## src/rtl/mem_arbiter.sv

```systemverilog
// Two-master arbiter for a single memory port. Latches the granted request,
// drives the memory bus until memory_ready (or a watchdog abort) and returns
// read data with a one-cycle ack to the granted master.
module mem_arbiter #(
    parameter int ADDR_W     = 16,
    parameter int DATA_W     = 16,
    parameter int TIMEOUT    = 255,
    parameter int FIXED_PRIO = 0
) (
    input  logic              clk,
    input  logic              rst_n,
    input  logic              m0_req,
    input  logic              m0_we,
    input  logic [ADDR_W-1:0] m0_addr,
    input  logic [DATA_W-1:0] m0_wdata,
    output logic [DATA_W-1:0] m0_rdata,
    output logic              m0_ack,
    input  logic              m1_req,
    input  logic              m1_we,
    input  logic [ADDR_W-1:0] m1_addr,
    input  logic [DATA_W-1:0] m1_wdata,
    output logic [DATA_W-1:0] m1_rdata,
    output logic              m1_ack,
    output logic              mem_en,
    output logic              mem_w,
    output logic [ADDR_W-1:0] mem_addr,
    output logic [DATA_W-1:0] mem_wdata,
    input  logic [DATA_W-1:0] mem_rdata,
    input  logic              memory_ready,
    output logic              error
);

    // Watchdog only has to count up to TIMEOUT-1.
    localparam int WD_W = (TIMEOUT > 1) ? $clog2(TIMEOUT) : 1;

    typedef enum logic [1:0] {
        IDLE,
        ACCESS,
        RESP
    } state_t;

    state_t          state, state_next;
    logic            grant, grant_next;   // 0 = port 0, 1 = port 1
    logic            last_grant;
    logic [WD_W-1:0] watchdog;
    logic            timeout_hit;
    logic [DATA_W-1:0] captured;

    assign timeout_hit = (watchdog == WD_W'(TIMEOUT - 1));
    // An aborted access returns zero data.
    assign captured    = memory_ready ? mem_rdata : '0;

    // Next-state and grant decision.
    always_comb begin
        // NOTE: defaults first so every path assigns every output -- no latches.
        state_next = state;
        grant_next = grant;
        unique case (state)
            IDLE: begin
                if (m0_req && m1_req) begin
                    grant_next = (FIXED_PRIO != 0) ? 1'b0 : ~last_grant;
                    state_next = ACCESS;
                end else if (m0_req) begin
                    grant_next = 1'b0;
                    state_next = ACCESS;
                end else if (m1_req) begin
                    grant_next = 1'b1;
                    state_next = ACCESS;
                end
            end
            ACCESS: begin
                if (memory_ready || timeout_hit) state_next = RESP;
            end
            RESP: state_next = IDLE;
            default: state_next = IDLE;
        endcase
    end

    // State and grant register.
    always_ff @(posedge clk or negedge rst_n) begin
        // NOTE: non-blocking assignments for all sequential state.
        if (!rst_n) begin
            state <= IDLE;
            grant <= 1'b0;
        end else begin
            state <= state_next;
            grant <= grant_next;
        end
    end

    // Registered memory bus, responses, watchdog and sticky error.
    always_ff @(posedge clk or negedge rst_n) begin
        if (!rst_n) begin
            mem_en     <= 1'b0;
            mem_w      <= 1'b0;
            mem_addr   <= '0;
            mem_wdata  <= '0;
            m0_ack     <= 1'b0;
            m1_ack     <= 1'b0;
            m0_rdata   <= '0;
            m1_rdata   <= '0;
            watchdog   <= '0;
            error      <= 1'b0;
            last_grant <= 1'b1;   // port 0 wins the first tie
        end else begin
            m0_ack <= 1'b0;
            m1_ack <= 1'b0;
            unique case (state)
                IDLE: begin
                    if (state_next == ACCESS) begin
                        mem_en    <= 1'b1;
                        mem_w     <= grant_next ? m1_we    : m0_we;
                        mem_addr  <= grant_next ? m1_addr  : m0_addr;
                        mem_wdata <= grant_next ? m1_wdata : m0_wdata;
                        watchdog  <= '0;
                    end
                end
                ACCESS: begin
                    if (memory_ready || timeout_hit) begin
                        mem_en <= 1'b0;
                        mem_w  <= 1'b0;
                        if (!memory_ready) error <= 1'b1;
                        if (grant) begin
                            m1_ack   <= 1'b1;
                            m1_rdata <= captured;
                        end else begin
                            m0_ack   <= 1'b1;
                            m0_rdata <= captured;
                        end
                    end else begin
                        watchdog <= watchdog + WD_W'(1);
                    end
                end
                RESP: last_grant <= grant;
                default: ;
            endcase
        end
    end

endmodule
```

## config.mk

```make
export PLATFORM = ihp-sg13g2
export DESIGN_NAME = mem_arbiter
export DESIGN_NICKNAME = d
export VERILOG_FILES = /design/src/rtl/mem_arbiter.sv
export SDC_FILE = /design/constraint.sdc
export NUM_CORES = 1
export LEC_CHECK = 0
export ABC_AREA = 1
export ABC_CLOCK_PERIOD_IN_PS = 2700
export BUFFER_PORTS_ARGS = -buffer_cell sg13g2_buf_4
export CAP_MARGIN = 15
export CORE_UTILIZATION = 30
export CTS_BUF_LIST = sg13g2_buf_4 sg13g2_buf_8 sg13g2_buf_16
export DETAILED_ROUTE_END_ITERATION = 16
export PLACE_DENSITY = 0.53
export SYNTH_ARGS = -nofsm -noshare
export SYNTH_HDL_FRONTEND = slang
export SYNTH_SLANG_ARGS = --single-unit
```

## constraint.sdc

```tcl
create_clock -name clk -period 2.7 [get_ports clk]
set_clock_uncertainty 0.1 [all_clocks]
set_input_delay 0.27 -clock clk [delete_from_list [all_inputs] [get_ports clk]]
set_output_delay 0.27 -clock clk [all_outputs]
set_load 0.03 [all_outputs]
```

---- Word-level counts from Yosys, hierarchy flattened ----
Index checks and enable logic that the tools add are counted.
Widths: inputs -> output; s select.
word-level totals
  register bits ........................... 81
  bits in latches ......................... 0
  RAM bits ................................ 0
  bits in read-only memories .............. 0
  output and inout port bits .............. 69
  logic and storage cells ................. 61
  memories kept ........................... 0
operators by class
  add/sub/neg operators ................... 1
  multiply operators ...................... 0
  div/mod/pow operators ................... 0
  order comparisons ....................... 0
  eq/ne operators ......................... 7
  shifts and indexed selects .............. 0
  mux-type cells .......................... 27
  bitwise logic cells ..................... 3
  reductions and logical operators ........ 10
operators with widths
  cell                 number
  $mux 16              3
  $mux 8               2
  $pmux 8 s2           1
  $reduce_and 3->1     5
  $mux 1               14
  $add 8x1->8 const B  1
  $eq 8x8->1 const B   1
  $mux 2               4
  $ne 2x2->1 const B   3
  $eq 2x1->1 const B   2
  $pmux 1 s2           2
  $pmux 2 s2           1
  $not 1->1            3
  $eq 2x2->1 const B   1
  $logic_not 2->1      1
  $reduce_and 2->1     1
  $reduce_bool 2->1    1
  $logic_and 1x1->1    1
  $logic_or 1x1->1     1

---- Depth between registers and ports, before layout ----
Gate-level depths: netlist of run 1.
  word-level depth ........................ 7
  gate-level depth with buffers ........... 10
  mapped depth without buffers ............ 9

---- Worst setup path before layout of run 1 ----
OpenSTA, ideal clock, no wires.
  kind .................................... register -> register
  start ................................... register watchdog[0]
  end ..................................... register m0_rdata[14]
  library setup time ...................... 0.122 ns
  arrival time ............................ 0.892 ns
  data required time ...................... 2.478 ns
  setup slack ............................. 1.586 ns
  stages on the path, launching flop included .. 11
  buffers on the path ..................... 1
  cells stage by stage .................... dfrbpq_1 inv_4 nand2_1 nor2_2 nand2_2 nand2_2 nand2_2 nor2_2 buf_8 nor2_2 a21oi_2
on the way
  longest elaborated chain between the ends .. 3
RTL lines
  what                        RTL line  text
  start, declared             45        logic [WD_W-1:0] watchdog;
  start signal, assigned      131       watchdog <= watchdog + WD_W'(1);
  $eq 8x8->1                  49        assign timeout_hit = (watchdog == WD_W'(TIMEOUT - 1));
  $logic_or 1x1->1            119       if (memory_ready || timeout_hit) begin
  $reduce_and 3->1 (no line)  --
  end signal, assigned        128       m0_rdata <= captured;
  end, declared               16        output logic [DATA_W-1:0] m0_rdata,
Every way passes these cells.
A chain may end at the register's enable or synchronous reset.

---- Worst setup path in the final report of run 1 ----
  start ................................... register watchdog[0]
  end ..................................... register m0_rdata[9]
The elaborated chain is that of the path after synthesis.

==> results of run 1 <==
## layout make-up
class,count,area (µm²)
flip-flops and latches,81,3970
clock inverters,15,81.6
fillers,1408,13000
repair buffers,199,2580
inverters,48,272
clock buffers,17,749
multi-input cells,276,2590
## worst max-delay path, cell delays in order, from the launching register on
cell and delay [ns]:
dfrbpq_1 0.24, inv_4 0.04, nand2_1 0.06, nor2_2 0.06, nand2_2 0.06, nand2_2 0.04
nand2_2 0.08, nor2_2 0.16, buf_1 0.21, buf_1 0.25, nor2_1 0.08, a21oi_1 0.08
## sequential cells by signal (all words and copies together) (netlist names)
register and count:
m0_ack 1, last_grant 1, m1_rdata 16, mem_wdata 16, mem_en 1, m0_rdata 16, watchdog 8, mem_w 1
m1_ack 1, state 2, error 1, mem_addr 16, grant 1
## metal layers
metal	global-route usage (%)	part of all wire, %	vias up	wire (µm)
Metal5	0	0	-	0
Metal2	13.6	46	1535	7790
Metal1	-	-	1834	-
Metal4	0	0.25	0	42
Metal3	12.3	54	13	9190
## logic make-up after synthesis
logic type | after synthesis | synth area share [%]
AO/OA/AOI/OAI | 113 | 16.5
flip-flops | 81 | 55.8
AND/OR/NAND/NOR | 163 | 19.9
buffers and inverters | 70 | 7.83
## stage by stage
step                cell area (µm²)  hold slack (ns)  std cells
floorplan                      7110            0.168        427
global route                  10200           0.0353        636
CTS                           10200           0.0342        636
global placement               9400            0.193        604
detailed placement             9400            0.193        604
finish                        10200           0.0504        636
## worst paths after layout
path / from / to / slack [ns] / cells past startpoint
max: watchdog[0] / m0_rdata[9] / 1.11 / 11
max reg2reg: watchdog[0] / m0_rdata[9] / 1.11 / 11
max in group asynchronous: rst_n / mem_addr[7] / 1.64 / 4
min reg2reg: last_grant / last_grant / 0.19 / 2
min in group asynchronous: rst_n / mem_wdata[1] / 0.27 / 2
min: m0_wdata[4] / mem_wdata[4] / 0.05 / 3
## power by group
part | internal, µW | switching (µW) | total, µW
Sequential | 2370 | 224 | 2590
Combinational | 931 | 1250 | 2180
Clock | 902 | 407 | 1310
Total | 4200 | 1880 | 6080
## cells in the final DEF, fill, tap and decap left out
cell type,n
nand3_1,7
nand2b_1,34
inv_1,59
dfrbpq_1,81
nand3b_1,1
nand2_2,8
nor2_1,9
inv_2,3
inv_4,1
nor2_2,31
a21o_1,2
buf_8,1
nand2_1,70
a21oi_2,26
o21ai_1,6
buf_16,16
buf_4,156
buf_1,43
and2_1,2
nand4_1,1
a21oi_1,79
==> impl_metrics.ini, run 1 <==
[placed_design]
gp_congestion = 0.587
io_buffers = 155
hpwl_um = 13900
dp_slack_ns = 1.12

[detailed_routing]
wl_um = 17000
drcViolationCount = 0
antenna_left = 0
drtPass1Iterations = 4
vias_per_cell = 5.32
vias = 3382
drt_iter0_markers = 171
wl_per_cell_um = 26.8

[die]
coreArea_um2 = 23200
die_w_um = 189
start_util_pct = 30.6
die_y_um = 189
ios = 156
die_area_um2 = 35700
tapCellCount = 0
num_rows = 40

[logic_synthesis]
syn_inst = 427
synth-warning-count = 1
synth_most_common_cell = dfrbpq_1
synth.top_cell.area_share_pct = 55.8
synth.cell_area_um2 = 7110
ys_seq_elements = 81
synth_ff_type = dfrbpq_1
synth-seq-area-share_pct = 55.8
synth_area_leader_cell = dfrbpq_1
ys_types = 22
netlist_top_cells_area = dfrbpq_1 56%, a21oi_1 10%, nand2_1 7.1%
synth_nets = 514
syn_avg_cell_area_um2 = 16.7
synth_common_cells = 81 x dfrbpq_1, 79 x a21oi_1, 70 x nand2_1

[global_route]
antenna_found_initial = 0
grt_pass1_vias = 3791
overflow = 0
grt_max_degree = 17
grt_pass1_wl_um = 25900
grt_usage_pct = 6.48

[power_and_ir_drop]
p_leak_uw = 0.894
finalPower_uw = 6080
powerDensity_nw_per_um2 = 594
ir_drop_mv = 8.81

[clock_tree]
htree_levels = 4
cts_resized = 0
cts_tree = built
clock_latency_ns = 0.29
cts.sinks = 81
numCtsBuffers = 17
clkSlewWorstSetupHoldPaths_ns = 0.03
cts_setup_buffers = 0
cts-root-buf = buf_8
clock_path_buffers = 2
ctsHoldBuffers = 0

[sta]
fmaxAchievable_ghz = 0.631
rsz0062_at_grt = false
fin_crit_ns = 1.59
drv_slew = 0
timing.slew.headroom_pct = 86.8
drv_fanout = 1
layout_worst_path_cycle_share_pct = 58.7
setup_viol = 0
hold_viol = 0
setup_tns_ns = 0
worst_slack_ns = 1.11
worstMarginPinSlew_ns = 0.331

[finish]
drive_above_1_share_pct = 38.1
syn_to_final_growth_pct = 43.9
fin_nets = 710
final_util_pct = 44.1
diodes = 0

[hold_path]
hp-class = in -> reg

[setup_path]
cp.arrival_ns = 1.65
start_kind = flop
critical_path_class = reg -> reg
path_max_fanout = 8
required_ns = 2.76
end_kind = flop

[outcome]
violations = max-fanout violations
status = finished, violations left

[flow_run]
max_cap_violations = 0
Note: power is estimated with default switching activity, not from simulation.
==> inputs of run 2 (changes only) <==
Settings changed: ABC_CLOCK_PERIOD_IN_PS 2700 to 1450, PLACE_DENSITY 0.53 to 0.55.
Clock period 2.7 ns to 1.45 ns, I/O delays scaled along.
==> run 2 against run 1 <==
The flow still finishes with violations (max-fanout violations). Cell area up 16%. Die area unchanged. Fmax up 15%. Via count up 12%. First-iteration DRC count down 23%. Sequential cell count unchanged. Largest cell class is now non-clock buffers. Largest power group unchanged. Highest routed layer unchanged.
==> impl_metrics.ini, run 2 (synthesis gave the netlist of run 1 again) <==
[outcome]
status = finished, violations left
violations = max-fanout violations

[finish]
final_util_pct = 51.0
fin_nets = 810
regArea_um2 = 3970
fillers = 1290
multiInputGateArea_um2 = 2590
mostFrequentLayoutCells = 158 x buf_4, 84 x dlygate4sd3_1, 80 x dfrbpq_1
syn_to_final_growth_pct = 66.7
diodes = 0
layout_commonest_cell = buf_4
drive_above_1_share_pct = 35.9

[setup_path]
required_ns = 1.53
end_kind = flop
r2r-start = state[1]
cp.arrival_ns = 1.46
start_kind = flop
path_max_fanout = 8
critical_path.most_common_cell = buf_8
rr_worst_depth = 9
r2r_end = mem_addr[10]
critical_path_class = reg -> reg
path_cells = nor2_2, o21ai_1, buf_8, buf_8, buf_1, nand2b_1, inv_1, a21oi_1, dlygate4sd3_1
slowest_delay_ns = 0.37
worst_path_max_delay_cell = dlygate4sd3_1
r2r_setup_slack_ns = 0.07

[power_and_ir_drop]
p_leak_uw = 0.832
netSwitchingPower_uw = 3610
pwr-share-comb_pct = 38.4
p_sw_share_pct = 30.6
p_int_uw = 8190
pwr-share-clk_pct = 20.6
seqPwrFrac_pct = 41.0
powerDensity_nw_per_um2 = 996
ir_drop_mv = 15.0

[die]
ios = 156
die_y_um = 189
die_area_um2 = 35700
coreArea_um2 = 23200
die_w_um = 189
start_util_pct = 30.6
num_rows = 40
tapCellCount = 0

[global_route]
grt_max_degree = 17
grt_usage_pct = 7.15
grt_pass1_wl_um = 28900
antenna_found_initial = 0
overflow = 0
grt_pass1_vias = 4192

[clock_tree]
htree_levels = 4
clkSlewWorstSetupHoldPaths_ns = 0.03
cts.sinks = 81
numCtsBuffers = 17
clock_path_buffers = 2
cts-root-buf = buf_8
cts_tree = built
clock_latency_ns = 0.29

[detailed_routing]
drcViolationCount = 0
antenna_left = 0
wl_per_cell_um = 25.5
vias = 3774
drtPass1Iterations = 4
drt_iter0_markers = 131
vias_per_cell = 5.13
wl_um = 18800

[placed_design]
hpwl_um = 13900
gp_congestion = 0.583
io_buffers = 155

[sta]
drv_slew = 0
worstMarginPinSlew_ns = 0.249
fin_crit_ns = 1.38
setup_tns_ns = 0
layout_worst_path_cycle_share_pct = 95.2
drv_fanout = 1
setup_viol = 0
timing.slew.headroom_pct = 90.1
rsz0062_at_grt = false
hold_viol = 0
fmaxAchievable_ghz = 0.724

[hold_path]
hp-start = m1_req
holdPathEnd = mem_addr[14]
hold_depth = 7
hp-class = in -> reg

[flow_run]
max_cap_violations = 0
-- run 2: cell types whose count changed in the layout (fill, tap and decap cells not counted), sizes merged --
cell,change
buf,+16
dlygate4sd3,+84
-- run 2: critical path: cells and delay by family, from the launching register on --
| family | cells | cell delay (ns) |
|---|---|---|
| compound gates | 2 | 0.17 |
| flops | 1 | 0.19 |
| simple gates | 2 | 0.13 |
| buf+inv | 5 | 0.68 |
-- run 2: how the worst max path moves through the flow --
stage / from / slack, ns / end / depth (start not counted)
finish: state[1] / 0.07 / mem_addr[10] / 9
global route: state[1] / 0.005 / mem_addr[10] / 9
CTS: state[1] / 0.02 / mem_addr[8] / 8
detailed placement: watchdog[0] / 0.11 / m0_rdata[11] / 11
global placement: watchdog[0] / 0.18 / m0_rdata[5] / 11
floorplan: watchdog[0] / 0.34 / m0_rdata[14] / 10
-- run 2: power by group through the flow --
| stage | Combinational [µW] | Sequential [µW] | Clock, µW |
|---|---|---|---|
| after floorplan | 1580 | 5590 | 0 |
| after global placement | 4210 | 4850 | 0 |
| after detailed placement | 4250 | 4860 | 0 |
| after CTS | 4490 | 4850 | 2480 |
| after global routing | 4910 | 4930 | 2580 |
| final | 4530 | 4840 | 2430 |
-- run 2: layout make-up --
class | instances | area share, %
Clock buffer | 17 | 6.32
Inverter | 48 | 2.33
Multi-Input combinational cell | 276 | 21.9
Timing Repair Buffer | 299 | 35.3
Clock inverter | 15 | 0.689
Sequential cell | 81 | 33.5
-- run 2: layer usage --
layer / vias up / GRT usage, % / wire [µm]
Metal3: 38 / 12.6 / 9400
Metal4: 0 / 0.150 / 210
Metal5: - / 0 / 0
Metal2: 1704 / 16.3 / 9140
Metal1: 2032 / - / -
-- run 2: per-stage QoR --
step	area, µm²	instances	setup slack [ns]	power, µW	hold slack [ns]
after detailed placement	9590	617	0.115	9110	0.188
after global routing	11900	736	0.00454	12400	0.188
after global placement	9590	617	0.176	9060	0.177
final	11900	736	0.0690	11800	0.174
after floorplan	7110	427	0.336	7170	0.142
after CTS	11800	733	0.0179	11800	0.187
-- run 2: repair_timing --
item	in CTS	in global routing
setup buffers	0	3
endpoints found under the setup margin	0	5
endpoints found under the hold margin	67	0
resized for setup	0	7
hold buffers	84	0
==> inputs of run 3 (changes only) <==
Settings changed: BUFFER_PORTS_ARGS -buffer_cell sg13g2_buf_4 to -buffer_cell sg13g2_buf_2, SETUP_SLACK_MARGIN from default to 0.4.
==> run 3 against run 2 <==
The run still ends with max-fanout violations unresolved. Largest cell class unchanged. Sequential power is essentially flat. Wire length grew 6.5%. Die area is the same. Critical endpoint is now m1_rdata[15]. Register-to-register slack gained 0.28 ns. Worst hold slack lost 0.17 ns. Fmax grew 25%. Cell count grew 1.9%.
==> impl_metrics.ini, run 3 (synthesis gave the netlist of run 1 again) <==
[power_and_ir_drop]
powerDensity_nw_per_um2 = 1030
ir_drop_mv = 16.3
p_leak_uw = 0.840

[setup_path]
end_kind = flop
slowest_delay_ns = 0.20
path_max_fanout = 8
start_kind = flop
critical_path_class = reg -> reg
critical_path.most_common_cell = nand2_2
cp.arrival_ns = 1.17
worst_path_max_delay_cell = dfrbpq_2
required_ns = 1.52
path_cells = nand2_2, nor2_2, nand2_2, nand2_2, nand2_2, nor2_2, buf_8, buf_16, nor2_2, a21oi_2

[detailed_routing]
vias = 4054
drtPass1Iterations = 4
drcViolationCount = 0
vias_per_cell = 5.41
antenna_left = 0
drt_iter0_markers = 206
wl_um = 20000
wl_per_cell_um = 26.6

[finish]
fillers = 1246
drive_above_1_share_pct = 45.9
layout_commonest_cell = buf_2
syn_to_final_growth_pct = 67.8
mostFrequentLayoutCells = 171 x buf_2, 82 x dlygate4sd3_1, 72 x dfrbpq_1
diodes = 0
final_cells = 750
fin_nets = 824

[die]
die_y_um = 189
num_rows = 40
die_area_um2 = 35700
die_w_um = 189
tapCellCount = 0
ios = 156
start_util_pct = 30.6
coreArea_um2 = 23200

[sta]
fin_crit_ns = 1.10
drv_slew = 0
layout_worst_path_cycle_share_pct = 75.9
rsz0062_at_grt = true
worstMarginPinSlew_ns = 0.255
drv_fanout = 1
setup_viol = 0
hold_viol = 0
timing.slew.headroom_pct = 89.8
fmaxAchievable_ghz = 0.909
setup_tns_ns = 0

[clock_tree]
htree_levels = 4
numCtsBuffers = 17
cts_tree = built
clock_latency_ns = 0.30
cts.sinks = 81
clock_path_buffers = 2
clkSlewWorstSetupHoldPaths_ns = 0.03
cts-root-buf = buf_8

[hold_path]
hp-class = in -> async

[placed_design]
gp_congestion = 0.622
hpwl_um = 13500
dp_cells = 611
io_buffers = 155

[global_route]
grt_pass1_vias = 4321
grt_max_degree = 17
grt_pass1_wl_um = 30100
antenna_found_initial = 0
grt_usage_pct = 7.42
overflow = 0

[outcome]
violations = max-fanout violations
status = finished, violations left

[flow_run]
max_cap_violations = 0
run 3: cell count changes in the layout (fill, tap and decap cells not counted), moves of 9 or more:
cell,change
buf_4,-155
buf_8,+17
buf_1,-14
a21oi_2,+25
a21oi_1,-25
buf_2,+159
buf_16,+9
run 3: layout make-up:
cell class                      instances  area (µm²)  share of cell area (%)
Timing Repair Buffer                  313        4050                    33.9
Sequential cell                        81        3980                    33.4
Multi-Input combinational cell        276        2790                    23.4
Clock buffer                           17         749                    6.28
Inverter                               48         278                    2.33
Clock inverter                         15        81.6                   0.684
run 3: metrics by stage:
step / area [µm²] / hold slack (ns) / util [%] / power (µW) / setup WS [ns]
6_report: 11900 / 0.00864 / 51.4 / 12200 / 0.349
5_1_grt: 11900 / 0.00744 / 51.4 / 12800 / 0.276
4_1_cts: 11400 / 0.00200 / 49.3 / 11800 / 0.372
3_5_place_dp: 8760 / 0.191 / 37.7 / 8640 / 0.139
3_3_place_gp: 8760 / 0.182 / 37.7 / 8590 / 0.176
2_1_floorplan: 7150 / 0.142 / - / 7200 / 0.360
run 3: worst paths after layout:
path / endpoint / start / slack, ns / depth (start not counted)
setup / recovery: m1_rdata[15] / watchdog[3] / 0.35 / 10
hold / removal: mem_addr[10] / rst_n / 0.009 / 1
setup reg to reg: m1_rdata[15] / watchdog[3] / 0.35 / 10
hold reg to reg: error / error / 0.19 / 1
max in group asynchronous: m1_rdata[13] / rst_n / 0.79 / 3
min in group clk: m1_rdata[8] / memory_ready / 0.03 / 3
run 3: critical path, delay by kind of cell, from the launching register on:
family / cells / cell delay [ns]
AO/OA/AOI/OAI: 1 / 0.06
buffers and inverters: 2 / 0.21
AND/OR/NAND/NOR: 7 / 0.42
flip-flops: 1 / 0.20
run 3: report_power, final:
group	internal [µW]	switching, µW	total [µW]
Clock	1680	765	2450
Combinational	2300	2670	4970
Sequential	4420	393	4810
Total	8400	3830	12200
run 3: metal layers:
metal	wire length [µm]	vias to the layer above	part of all wire (%)	GRT usage, %
Metal4	666	0	3.3	0.275
Metal1	-	2065	-	-
Metal5	0	-	0	0
Metal3	9420	101	47	12.4
Metal2	9870	1888	49	17.6
run 3: timing repair:
action,CTS,global route
endpoints found under the setup margin,74,75
setup buffers,18,7
cloned,0,0
hold endpoints to repair,65,0
hold buffers,82,0
resized for setup,59,56
pin swaps,11,16
